[config.mk]
export PLATFORM = asap7
export DESIGN_NAME = rx_ipv4_filter
export DESIGN_NICKNAME = d
export VERILOG_FILES = /design/src/rtl/rx_ipv4_filter.sv
export SDC_FILE = /design/constraint.sdc
export NUM_CORES = 1
export LEC_CHECK = 0
export BUFFER_PORTS_ARGS = -buffer_cell BUFx2_ASAP7_75t_R
export CORE_MARGIN = 2
export CORE_UTILIZATION = 53
export CORNER = TC
export CTS_CLUSTER_DIAMETER = 25
export DETAILED_ROUTE_END_ITERATION = 10
export PLACE_DENSITY = 0.79
export SKIP_CTS_REPAIR_TIMING = 1
export SLEW_MARGIN = 5
export SYNTH_ARGS = -nofsm -noshare
export SYNTH_HDL_FRONTEND = slang
export SYNTH_SLANG_ARGS = --single-unit
[constraint.sdc]
# times in ps, capacitances in fF
create_clock -name RX_CLK -period 600 [get_ports RX_CLK]
set_input_delay 30 -clock RX_CLK [delete_from_list [all_inputs] [get_ports RX_CLK]]
set_output_delay 30 -clock RX_CLK [all_outputs]
set_load 1 [all_outputs]
[src/rtl/rx_ipv4_filter.sv]
// IPv4 receive parser: header capture, checksum, dst/proto filter,
// padding trim and payload forwarding for the Vthernet RX path.
module rx_ipv4_filter #(
  parameter int             OCT        = 8,
  parameter logic [OCT-1:0] PROTO_0    = 8'h11,
  parameter logic [OCT-1:0] PROTO_1    = 8'h01,
  parameter bit             CHECK_CSUM = 1'b1,
  parameter bit             CHECK_DST  = 1'b1
) (
  input  logic             RX_CLK,
  input  logic             rst_n,
  input  logic             func_en,
  input  logic [OCT*4-1:0] ip_addr,
  input  logic             rx_ethernet_data_v,
  input  logic [OCT-1:0]   rx_ethernet_data,
  input  logic             rx_ethernet_irq,
  output logic [OCT*4-1:0] rx_src_ip,
  output logic [OCT*4-1:0] rx_dst_ip,
  output logic [3:0]       rx_header_len,
  output logic [OCT*2-1:0] rx_total_len,
  output logic [OCT-1:0]   rx_ttl,
  output logic [OCT-1:0]   rx_protocol,
  output logic [OCT*2-1:0] rx_checksum,
  output logic             rx_ipv4_data_v,
  output logic [OCT-1:0]   rx_ipv4_data,
  output logic             rx_ipv4_last,
  output logic             rx_hdr_ok,
  output logic             rx_hdr_drop,
  output logic [2:0]       rx_drop_reason,
  output logic             rx_ipv4_trunc,
  output logic             rx_ipv4_irq
);

  localparam int W2 = OCT * 2;

  typedef enum logic [1:0] {
    HDR,
    PAYLOAD,
    DRAIN
  } state_t;

  state_t          state;
  logic [5:0]      hdr_cnt;
  logic [W2-1:0]   pay_cnt;
  logic [W2-1:0]   acc;
  logic [OCT-1:0]  prev_byte;
  logic [3:0]      ver_q;

  logic [W2:0]      sum_raw;
  logic [W2-1:0]    sum_fold;
  logic [OCT*4-1:0] dst_now;
  logic             hdr_last;
  logic             pay_last;
  logic [W2-1:0]    hdr_bytes;
  logic [2:0]       reason;
  logic [2:0]       early_reason;

  // Checksum step, end-of-header and end-of-payload detection
  always_comb begin
    sum_raw   = {1'b0, acc} + {1'b0, prev_byte, rx_ethernet_data};
    sum_fold  = sum_raw[W2-1:0] + W2'(sum_raw[W2]);
    hdr_last  = (hdr_cnt == {rx_header_len - 4'd1, 2'b11});
    pay_last  = (pay_cnt == rx_total_len - W2'(1));
    hdr_bytes = W2'({rx_header_len, 2'b00});
    dst_now   = rx_dst_ip;
    if (hdr_cnt == 6'd19)
      dst_now = {rx_dst_ip[OCT*3-1:0], rx_ethernet_data};
  end

  // Accept/reject code at the last header byte; lowest failing code wins
  always_comb begin
    reason = 3'd0;
    if (ver_q != 4'd4)
      reason = 3'd1;
    else if (rx_header_len < 4'd5)
      reason = 3'd2;
    else if (CHECK_CSUM && sum_fold != '1)
      reason = 3'd3;
    else if (CHECK_DST && dst_now != ip_addr && dst_now != '1)
      reason = 3'd4;
    else if (rx_protocol != PROTO_0 && rx_protocol != PROTO_1)
      reason = 3'd5;
    else if (rx_total_len <= hdr_bytes)
      reason = 3'd6;
  end

  // Version/IHL sanity on byte 0
  always_comb begin
    early_reason = 3'd0;
    if (rx_ethernet_data[7:4] != 4'd4)
      early_reason = 3'd1;
    else if (rx_ethernet_data[3:0] < 4'd5)
      early_reason = 3'd2;
  end

  // Parser state, field capture and registered outputs
  always_ff @(posedge RX_CLK) begin
    if (!rst_n) begin
      state          <= HDR;
      hdr_cnt        <= '0;
      pay_cnt        <= '0;
      acc            <= '0;
      prev_byte      <= '0;
      ver_q          <= '0;
      rx_src_ip      <= '0;
      rx_dst_ip      <= '0;
      rx_header_len  <= '0;
      rx_total_len   <= '0;
      rx_ttl         <= '0;
      rx_protocol    <= '0;
      rx_checksum    <= '0;
      rx_ipv4_data_v <= 1'b0;
      rx_ipv4_data   <= '0;
      rx_ipv4_last   <= 1'b0;
      rx_hdr_ok      <= 1'b0;
      rx_hdr_drop    <= 1'b0;
      rx_drop_reason <= '0;
      rx_ipv4_trunc  <= 1'b0;
      rx_ipv4_irq    <= 1'b0;
    end else begin
      rx_ipv4_data_v <= 1'b0;
      rx_ipv4_last   <= 1'b0;
      rx_hdr_ok      <= 1'b0;
      rx_hdr_drop    <= 1'b0;
      rx_ipv4_trunc  <= 1'b0;
      rx_ipv4_irq    <= 1'b0;
      if (func_en) begin
        rx_ipv4_irq <= rx_ethernet_irq;
        if (rx_ethernet_data_v) begin
          unique case (state)
            HDR: begin
              hdr_cnt   <= hdr_cnt + 6'd1;
              prev_byte <= rx_ethernet_data;
              if (hdr_cnt[0])
                acc <= sum_fold;
              case (hdr_cnt)
                6'd0: begin
                  ver_q         <= rx_ethernet_data[7:4];
                  rx_header_len <= rx_ethernet_data[3:0];
                end
                6'd2, 6'd3:
                  rx_total_len <= {rx_total_len[OCT-1:0], rx_ethernet_data};
                6'd8:
                  rx_ttl <= rx_ethernet_data;
                6'd9:
                  rx_protocol <= rx_ethernet_data;
                6'd10, 6'd11:
                  rx_checksum <= {rx_checksum[OCT-1:0], rx_ethernet_data};
                6'd12, 6'd13, 6'd14, 6'd15:
                  rx_src_ip <= {rx_src_ip[OCT*3-1:0], rx_ethernet_data};
                6'd16, 6'd17, 6'd18, 6'd19:
                  rx_dst_ip <= {rx_dst_ip[OCT*3-1:0], rx_ethernet_data};
                default: ;
              endcase
              if (hdr_cnt == 6'd0) begin
                if (early_reason != 3'd0) begin
                  rx_hdr_drop    <= 1'b1;
                  rx_drop_reason <= early_reason;
                  state          <= DRAIN;
                end
              end else if (hdr_last) begin
                if (reason != 3'd0) begin
                  rx_hdr_drop    <= 1'b1;
                  rx_drop_reason <= reason;
                  state          <= DRAIN;
                end else begin
                  rx_hdr_ok <= 1'b1;
                  pay_cnt   <= hdr_bytes;
                  state     <= PAYLOAD;
                end
              end
            end
            PAYLOAD: begin
              rx_ipv4_data_v <= 1'b1;
              rx_ipv4_data   <= rx_ethernet_data;
              pay_cnt        <= pay_cnt + W2'(1);
              if (pay_last) begin
                rx_ipv4_last <= 1'b1;
                state        <= DRAIN;
              end
            end
            DRAIN: ;
            default: state <= HDR;
          endcase
        end
        if (rx_ethernet_irq) begin
          state   <= HDR;
          hdr_cnt <= '0;
          pay_cnt <= '0;
          acc     <= '0;
          if (state == PAYLOAD && !(rx_ethernet_data_v && pay_last))
            rx_ipv4_trunc <= 1'b1;
        end
      end
    end
  end

endmodule

==> flow_metrics.env, run 1 <==
export IMPL_outcome="finished clean"
export IMPL_worst_r2r_endpoint="pay_cnt[7]"
export IMPL_path_class="flip-flop to flip-flop"
export IMPL_die_w_um=21.8
export IMPL_finalCritPeriodShare_pct=98.8
export IMPL_syn_avg_cell_area_um2=0.123
export IMPL_rsz0062_at_grt="true"
export IMPL_dp_hpwl_um=3030
export IMPL_slew_headroom_pct=15.6
export IMPL_r2r_slack_ps=7
export IMPL_internal_power_mw=0.559
export IMPL_synth_ff_type="DFFHQNx1"
export IMPL_synth_comb_area_leader="compound AO/OA/AOI/OAI gates"
export IMPL_wire_per_inst_um=2.52
export IMPL_yosys_warnings=1
export IMPL_worst_hold_path_type="primary input to flip-flop"
export IMPL_final_common_cell="INVx1"
export IMPL_synth_compound_area_share_pct=24.3
export IMPL_crit_path_max_fanout=8
export IMPL_synth_fa_ha_area_share_pct=0.980
export IMPL_grt_pass1_wl_um=6270
export IMPL_wl_um=4150
export IMPL_ff2ff_path_depth=16
export IMPL_synth_xor_area_share_pct=9.86
export IMPL_grt_max_degree=96
export IMPL_placedCellCount=1596
export IMPL_vias=13200
export IMPL_async_reset_ff_share_pct=0
export IMPL_clockBufferDepth=2
export IMPL_drv_slew=0
export IMPL_cts_htree_levels=4
export IMPL_drt_iter0_markers=488
export IMPL_areaGrowthSynthToFinish_pct=12.4
export IMPL_finClkSkew_ps=9.54
export IMPL_slowest_delay_ps=57
export IMPL_arrival_ps=672
export IMPL_p_total_mw=0.793
export IMPL_regArea_um2=53.9
export IMPL_cts_tree="built"
export IMPL_power_frac_seq_pct=47.1
export IMPL_clockRootBuffer="BUFx4"
export IMPL_powerDensity_mw_per_mm2=4190
export IMPL_drcViolationCount=0
export IMPL_vias_per_cell=8.03
export IMPL_clk_pin_slew_ps=25
export IMPL_worstSetupStartpointType="flip-flop"
export IMPL_diodes=0
export IMPL_clk_latency_ps=91
export IMPL_period_minus_slack_ps=593
export IMPL_final_cell_mix="INVx1 (192), BUFx2 (189), DFFHQNx1 (185)"
export IMPL_ys_ff_latch=185
export IMPL_instances_no_fill=1647
export IMPL_hold_viol=0
export IMPL_route_antenna_remaining_nets=0
export IMPL_critPathCaptureType="flip-flop"
export IMPL_reg2reg_from="acc[0]"
export IMPL_cts_sinks=185
export IMPL_place_congestion=0.590
export IMPL_nets=1550
export IMPL_fp_dieH_um=21.8
export IMPL_crit_path_end="pay_cnt[7]"
export IMPL_swShare_pct=29.5
export IMPL_power_switching_mw=0.234
export IMPL_critPathRequiredTime_ps=679
export IMPL_dieArea_um2=476
export IMPL_worst_pin_slew_ps=270
export IMPL_max_cap_violations=0
export IMPL_grtUsageTotal_pct=10.1
export IMPL_pre_cts_ws_ps=-0.743
export IMPL_path_cells="INVx1 -> AND2x2 -> FAx1 -> XNOR2x1 -> XOR2x2 -> OR3x1 -> AO21x1 -> OR4x1 -> OR5x1 -> OR4x1 -> OR3x1 -> AO211x2 -> OA21x2 -> BUFx6f -> AO21x1 -> AO32x1"
export IMPL_dr_pass1_iters=4
export IMPL_setup_slack_ps=7.32
export IMPL_synthCells=1362
export IMPL_clkPwrFrac_pct=42.1
export IMPL_cts_buffers=17
export IMPL_synth_fp_nets=1408
export IMPL_multi_input_area_um2=98.4
export IMPL_combPwrFrac_pct=10.8
export IMPL_cp_startpoint="acc[0]"
export IMPL_fmax_mhz=1690
export IMPL_netlist_area_um2=168
export IMPL_grt_pass1_vias=11400
export IMPL_ios=178
export IMPL_drive_above_1_share_pct=40.8
export IMPL_yosys_area_share_simple_pct=23.4
export IMPL_cp_slowest_cell="DFFHQNx1"
export IMPL_ir_drop_mv=2.15
export IMPL_grt_overflow=0
export IMPL_leakage_nw=189
export IMPL_initial_utilization_pct=54.1
export IMPL_port_buffers=177
export IMPL_setup_violations=0
export IMPL_fill_cells=1652
export IMPL_synth_cell_types=47
export IMPL_rows=65
export IMPL_core_um2=311
export IMPL_seq_area_frac_synth_pct=32.1
[how the worst min path moves through the flow]
| stage | from | to | slack, ps | depth (start not counted) |
|---|---|---|---|---|
| floorplan | func_en | rx_ipv4_irq | 35 | 1 |
| global placement | pay_cnt[15] | pay_cnt[15] | 61 | 1 |
| detailed placement | pay_cnt[15] | pay_cnt[15] | 61 | 1 |
| CTS | rx_ethernet_data_v | rx_ipv4_trunc | -32 | 3 |
| global route | rx_ethernet_data[3] | prev_byte[3] | 2 | 2 |
| finish | rx_ethernet_data[6] | prev_byte[6] | 7 | 3 |
[metal layers]
metal	track usage [%]	vias to the layer above	wire length (um)
M5	2.14	0	103
M1	-	5023	-
M4	2.85	125	423
M3	20.6	903	2070
M2	23.1	7177	1560
M6	0	0	0
M7	0	-	0
[cell type report]
| type | instances | area share (%) |
|---|---|---|
| inverters | 194 | 4.52 |
| multi-input cells | 888 | 52.0 |
| flip-flops and latches | 185 | 28.5 |
| clock inverters | 14 | 2.31 |
| repair buffers | 218 | 8.72 |
| well taps | 130 | 2.00 |
| clock buffers | 18 | 1.89 |
[Yosys cell counts, types with 30 or more instances]
cell | instances | share of area (%)
OA21x2 | 36 | 2.2
OA211x2 | 153 | 11
AND3x1 | 33 | 1.7
OR3x1 | 30 | 1.6
XNOR2x2 | 73 | 7.0
AND5x1 | 39 | 2.7
AND4x1 | 30 | 1.8
NAND2x1 | 158 | 8.2
INVx1 | 192 | 5.0
AO21x1 | 90 | 4.7
DFFHQNx1 | 185 | 32
BUFx2 | 84 | 3.6
AND2x2 | 38 | 2.0
[state kept, by name, indices dropped and copies added (netlist names)]
name            cells
rx_dst_ip          32
rx_ttl              8
rx_ipv4_irq         1
rx_ipv4_data        8
rx_ipv4_trunc       1
ver_q               4
rx_src_ip          32
rx_ipv4_data_v      1
rx_hdr_ok           1
rx_protocol         8
rx_hdr_drop         1
pay_cnt            16
prev_byte           8
rx_total_len       16
state               2
acc                16
rx_checksum        16
rx_header_len       4
rx_ipv4_last        1
hdr_cnt             6
rx_drop_reason      3
[worst max-delay path, delay by kind of cell, from the launching register on]
kind	cells	cell delay [ps]
AND/OR/NAND/NOR	6	238
AO/OA/AOI/OAI	5	135
XOR/XNOR	2	68
flip-flops	1	57
adder cells (fa/ha/maj)	1	45
buffers and inverters	2	38
[stage by stage]
| step | cell area [um2] | setup TNS (ps) | utilization (%) | hold WS [ps] |
|---|---|---|---|---|
| CTS | 188 | -31.1 | 60.4 | -31.8 |
| detailed placement | 180 | -1.17 | 57.8 | 61.1 |
| finish | 189 | 0 | 60.8 | 6.61 |
| global placement | 180 | 0 | 57.8 | 61.0 |
| global route | 189 | -33.4 | 60.8 | 2.28 |
| floorplan | 168 | 0 | - | 34.6 |
[cell families (layout without fill, tap and decap cells)]
group                    Yosys count  in the layout
buffers and inverters            289            444
AND/OR/NAND/NOR                  411            411
AO/OA/AOI/OAI                    362            362
flip-flops                       185            185
adder cells (fa/ha/maj)           12             12
XOR/XNOR                         103            103
[power by group through the flow]
stage	Sequential (mW)	Clock (mW)	Combinational [mW]
3_5_place_dp	0.389	0	0.0826
6_report	0.374	0.334	0.0853
2_1_floorplan	0.387	0	0.0689
3_3_place_gp	0.389	0	0.0820
4_1_cts	0.374	0.336	0.0829
5_1_grt	0.374	0.346	0.0888
(Power assumes the default switching activity.)
==> run 2: changes to the inputs <==
--- a/config.mk
+++ b/config.mk
@@ -6,11 +6,12 @@
 export NUM_CORES = 1
 export LEC_CHECK = 0
-export BUFFER_PORTS_ARGS = -buffer_cell BUFx2_ASAP7_75t_R
+export CAP_MARGIN = 10
 export CORE_MARGIN = 2
-export CORE_UTILIZATION = 53
+export CORE_UTILIZATION = 55
 export CORNER = TC
 export CTS_CLUSTER_DIAMETER = 25
 export DETAILED_ROUTE_END_ITERATION = 10
-export PLACE_DENSITY = 0.79
+export DONT_BUFFER_PORTS = 1
+export PLACE_DENSITY = 0.76
 export SKIP_CTS_REPAIR_TIMING = 1
 export SLEW_MARGIN = 5
--- a/constraint.sdc
+++ b/constraint.sdc
@@ -3,3 +3,3 @@
 set_input_delay 30 -clock RX_CLK [delete_from_list [all_inputs] [get_ports RX_CLK]]
 set_output_delay 30 -clock RX_CLK [all_outputs]
-set_load 1 [all_outputs]
+set_load 0.5 [all_outputs]
==> run 2 against run 1 <==
Net effect:
- total power rose by 1.2%
- register-to-register slack got worse by 3 ps
- cell count down 1.8%
- non-clock buffer count fell by 27
==> flow_metrics.env, run 2 (same netlist as run 1, synthesis figures left out) <==
export IMPL_outcome="finished clean"
export IMPL_worst_hold_path_type="primary input to flip-flop"
export IMPL_vias=13400
export IMPL_arrival_ps=677
export IMPL_clockBufferDepth=2
export IMPL_fmax_mhz=1680
export IMPL_vias_per_cell=8.27
export IMPL_diodes=0
export IMPL_core_um2=300
export IMPL_powerDensity_mw_per_mm2=4310
export IMPL_worst_path_buf_inv=4
export IMPL_clockRootBuffer="BUFx4"
export IMPL_nets=1523
export IMPL_drive_above_1_share_pct=39.7
export IMPL_initial_utilization_pct=56.0
export IMPL_place_congestion=0.586
export IMPL_path_class="flip-flop to flip-flop"
export IMPL_max_cap_violations=0
export IMPL_ir_drop_mv=2.20
export IMPL_dp_hpwl_um=2960
export IMPL_wire_per_inst_um=2.67
export IMPL_grt_pass1_vias=10800
export IMPL_setup_violations=0
export IMPL_drt_iter0_markers=289
export IMPL_fp_dieH_um=21.5
export IMPL_grtUsageTotal_pct=10.3
export IMPL_leakage_nw=188
export IMPL_grt_max_degree=169
export IMPL_fin_setup_tns_ps=0
export IMPL_die_w_um=21.5
export IMPL_final_cell_mix="INVx1 (192), DFFHQNx1 (185), BUFx2 (159)"
export IMPL_m2_length_um=1460
export IMPL_areaGrowthSynthToFinish_pct=10.7
export IMPL_wl_um=4330
export IMPL_critPathCaptureType="flip-flop"
export IMPL_crit_path_max_fanout=8
export IMPL_clk_pin_slew_ps=19
export IMPL_worst_pin_slew_ps=268
export IMPL_critPathRequiredTime_ps=682
export IMPL_dr_pass1_iters=4
export IMPL_drcViolationCount=0
export IMPL_cp_slowest_cell="OR5x1"
export IMPL_hold_viol=0
export IMPL_wl_m4_um=569
export IMPL_slew_headroom_pct=16.2
export IMPL_finClkSkew_ps=9.20
export IMPL_period_minus_slack_ps=596
export IMPL_cts_tree="built"
export IMPL_drv_slew=0
export IMPL_clk_latency_ps=91
export IMPL_grt_pass1_wl_um=6040
export IMPL_final_common_cell="INVx1"
export IMPL_grt_overflow=0
export IMPL_route_antenna_remaining_nets=0
export IMPL_fill_cells=1541
export IMPL_cts_htree_levels=4
export IMPL_regArea_um2=53.9
export IMPL_reg_top3="rx_dst_ip x32, rx_src_ip x32"
export IMPL_cts_buffers=17
export IMPL_multi_input_area_um2=98.4
export IMPL_rows=64
export IMPL_port_buffers=0
export IMPL_dr_wl_m3_um=2150
export IMPL_dieArea_um2=462
export IMPL_finalCritPeriodShare_pct=99.3
export IMPL_utilization_pct=62.0
export IMPL_ios=178
export IMPL_rsz0062_at_grt="true"
export IMPL_slowest_delay_ps=58
export IMPL_path_cells="INVx1 -> AND2x2 -> FAx1 -> BUFx3 -> NOR2x1 -> AO221x2 -> AO21x2 -> AO21x1 -> OR4x1 -> OR5x1 -> OR4x1 -> OR3x1 -> AO211x2 -> OA21x2 -> BUFx6f -> BUFx6f -> OA211x2"
export IMPL_worstSetupStartpointType="flip-flop"
export IMPL_path_delay_family="simple AND/OR/NAND/NOR gates"
export IMPL_top_layer="M5"
export IMPL_cts_sinks=185
-- run 2: metal layers --
layer,vias to the layer above,GRT usage [%]
M1,4969,-
M2,7187,22.5
M3,1055,21.1
M4,163,4.23
M5,0,2.22
M6,0,0
M7,-,0
-- run 2: where the power goes --
| group | leakage [nW] | internal (mW) | switching (mW) | total, mW |
|---|---|---|---|---|
| combinational | 139 | 0.0399 | 0.0395 | 0.0795 |
| sequential | 40.6 | 0.369 | 0.00541 | 0.375 |
| clock | 9.15 | 0.187 | 0.162 | 0.348 |
| total | 188 | 0.596 | 0.207 | 0.803 |
-- run 2: final timing paths --
check	from	endpoint	slack, ps	depth (start not counted)
worst max-delay path	acc[0]	pay_cnt[14]	4	17
worst min-delay path	rx_ethernet_data[1]	acc[1]	5	3
worst max register to register	acc[0]	pay_cnt[14]	4	17
worst min register to register	pay_cnt[15]	pay_cnt[15]	63	1
-- run 2: per-stage QoR --
stage	worst slack [ps]	cell area, um2	total power, mW	hold WS (ps)	instances
global placement	5.54	167	0.454	36.9	1419
floorplan	3.02	168	0.456	34.6	1362
finish	4.26	186	0.803	5.34	1618
detailed placement	-4.70	167	0.454	37.3	1419
CTS	-8.19	174	0.789	-58.4	1451
global route	-7.74	186	0.817	0.942	1618
-- run 2: worst register-to-register path: stages (launching register included) --
cell	delay (ps)
DFFHQNx1	56
INVx1	13
AND2x2	24
FAx1	34
BUFx3	31
NOR2x1	10
AO221x2	46
AO21x2	30
AO21x1	21
OR4x1	39
OR5x1	58
OR4x1	50
OR3x1	37
AO211x2	27
OA21x2	36
BUFx6f	29
BUFx6f	20
OA211x2	31
-- run 2: area by class of cell --
class | count | share of cell area [%]
clock inverter | 11 | 1.14
sequential | 185 | 29.0
multi-input combinational | 888 | 52.8
clock buffer | 21 | 2.62
tap | 128 | 2.00
timing repair buffer | 191 | 7.85
inverter | 194 | 4.59
==> run 3: changes to the inputs <==
Settings changed: CORE_UTILIZATION 55 to 39, PLACE_DENSITY 0.76 to unset.
==> run 3 against run 2 <==
Net effect:
- utilization fell by 16 points
- critical path depth shrank 1
- hold slack got worse by 1.2 ps
- routed wire length up 12%
- register-to-register slack better by 6 ps
- via count rose by 3.7%
- worst setup slack better by 6.0 ps
- total power down 4.2%
==> flow_metrics.env, run 3 (same netlist as run 1, synthesis figures left out) <==
export IMPL_wl_m4_um=552
export IMPL_die_w_um=24.8
export IMPL_internal_power_mw=0.558
export IMPL_placedCellCount=1436
export IMPL_wire_per_inst_um=2.73
export IMPL_instances_no_fill=1773
export IMPL_place_congestion=0.575
export IMPL_clk_pin_slew_ps=19
export IMPL_clk_latency_ps=96
export IMPL_vias=13900
export IMPL_reg2reg_from="acc[0]"
export IMPL_grtUsageTotal_pct=8.51
export IMPL_powerDensity_mw_per_mm2=3910
export IMPL_cts_buffers=17
export IMPL_max_cap_violations=0
export IMPL_dieArea_um2=613
export IMPL_final_cell_mix="BUFx2 (297), INVx1 (192), DFFHQNx1 (185)"
export IMPL_power_switching_mw=0.211
export IMPL_crit_path_max_fanout=5
export IMPL_min_from="rst_n"
export IMPL_drive_above_1_share_pct=44.6
export IMPL_dr_wl_m3_um=2280
export IMPL_grt_pass1_vias=10800
export IMPL_finClkSkew_ps=9.28
export IMPL_diodes=0
export IMPL_areaGrowthSynthToFinish_pct=16.8
export IMPL_dr_pass1_iters=4
export IMPL_setup_slack_ps=10.3
export IMPL_nets=1654
export IMPL_arrival_ps=676
export IMPL_pre_cts_ws_ps=-4.90
export IMPL_dp_hpwl_um=3220
export IMPL_worstHoldEndpoint="pay_cnt[15]"
export IMPL_fmax_mhz=1700
export IMPL_ios=178
export IMPL_leakage_nw=204
export IMPL_core_um2=424
export IMPL_path_class="flip-flop to flip-flop"
export IMPL_route_antenna_remaining_nets=0
export IMPL_power_frac_seq_pct=48.7
export IMPL_swShare_pct=27.4
export IMPL_final_common_cell="BUFx2"
export IMPL_worstHoldPathCells=3
export IMPL_ff2ff_path_depth=16
export IMPL_clkPwrFrac_pct=40.9
export IMPL_wl_um=4840
export IMPL_hold_viol=0
export IMPL_fp_dieH_um=24.8
export IMPL_r2r_slack_ps=10
export IMPL_grt_max_degree=169
export IMPL_cts_tree="built"
export IMPL_slew_headroom_pct=33.1
export IMPL_setup_violations=0
export IMPL_drcViolationCount=0
export IMPL_p_total_mw=0.769
export IMPL_critPathCaptureType="flip-flop"
export IMPL_postPlaceCellArea_um2=167
export IMPL_reg_top3="rx_dst_ip x32, rx_src_ip x32"
export IMPL_period_minus_slack_ps=590
export IMPL_drv_slew=0
export IMPL_m2_length_um=1810
export IMPL_worst_r2r_endpoint="pay_cnt[4]"
export IMPL_combPwrFrac_pct=10.4
export IMPL_utilization_pct=46.3
export IMPL_final_cell_area_um2=196
export IMPL_initial_utilization_pct=39.6
export IMPL_rows=76
export IMPL_finalCritPeriodShare_pct=98.3
export IMPL_holdWs_ps=4.17
export IMPL_critPathRequiredTime_ps=686
export IMPL_port_buffers=0
export IMPL_outcome="finished clean"
export IMPL_grt_overflow=0
export IMPL_worst_pin_slew_ps=214
export IMPL_vias_per_cell=7.82
export IMPL_drt_iter0_markers=367
export IMPL_worst_hold_path_type="primary input to flip-flop"
export IMPL_clockRootBuffer="BUFx4"
export IMPL_fin_setup_tns_ps=0
export IMPL_clockBufferDepth=2
export IMPL_rsz0062_at_grt="true"
export IMPL_grt_pass1_wl_um=6470
export IMPL_cts_htree_levels=4
export IMPL_worstSetupStartpointType="flip-flop"
export IMPL_ir_drop_mv=2.11
export IMPL_cts_sinks=185
-- run 3: cell types whose count changed in the layout (fill, tap and decap cells not counted), sizes merged --
cell	change
INV	-4
BUF	+130
CKINVDC	+4
OA21	+1
-- run 3: worst max path at each step --
stage	startpoint	endpoint	slack [ps]
after floorplan	acc[0]	pay_cnt[5]	3
after global placement	acc[0]	pay_cnt[3]	1
after detailed placement	acc[0]	pay_cnt[3]	-5
after CTS	acc[0]	pay_cnt[3]	-2
after global routing	acc[0]	pay_cnt[5]	-4
final	acc[0]	pay_cnt[4]	10
-- run 3: per-layer routing --
metal | share of wire, % | up-vias | GRT usage [%]
M1 | - | 5236 | -
M2 | 37 | 7600 | 19.1
M3 | 47 | 873 | 15.8
M4 | 11 | 160 | 4.02
M5 | 4.2 | 2 | 2.82
M6 | 0 | 0 | 0
M7 | 0 | - | 0
-- run 3: power by group through the flow --
stage	sequential [mW]	combinational, mW	clock (mW)
detailed placement	0.389	0.0658	0
global placement	0.389	0.0655	0
global route	0.374	0.0834	0.330
finish	0.375	0.0799	0.314
CTS	0.375	0.0661	0.316
floorplan	0.387	0.0687	0
-- run 3: final cells by class --
type                            instances  area, um2
Fill cell                            2220        228
Multi-Input combinational cell        889       98.5
Sequential cell                       185       53.9
Timing Repair Buffer                  321       24.0
Inverter                              194       8.54
Tap cell                              152       4.43
Clock buffer                           21       3.92
Clock inverter                         11       3.08
-- run 3: critical path, stage by stage (launching register included) --
cell and delay [ps]:
DFFHQNx1 56, INVx1 13, AND2x2 23, FAx1 46
XNOR2x1 37, XOR2x2 32, OR3x1 33, AO21x1 24
OR4x1 42, OR5x1 53, OA31x2 29, OR5x1 49
OR3x1 35, OA21x2 35, BUFx6f 24, OA21x2 24
OA21x2 23
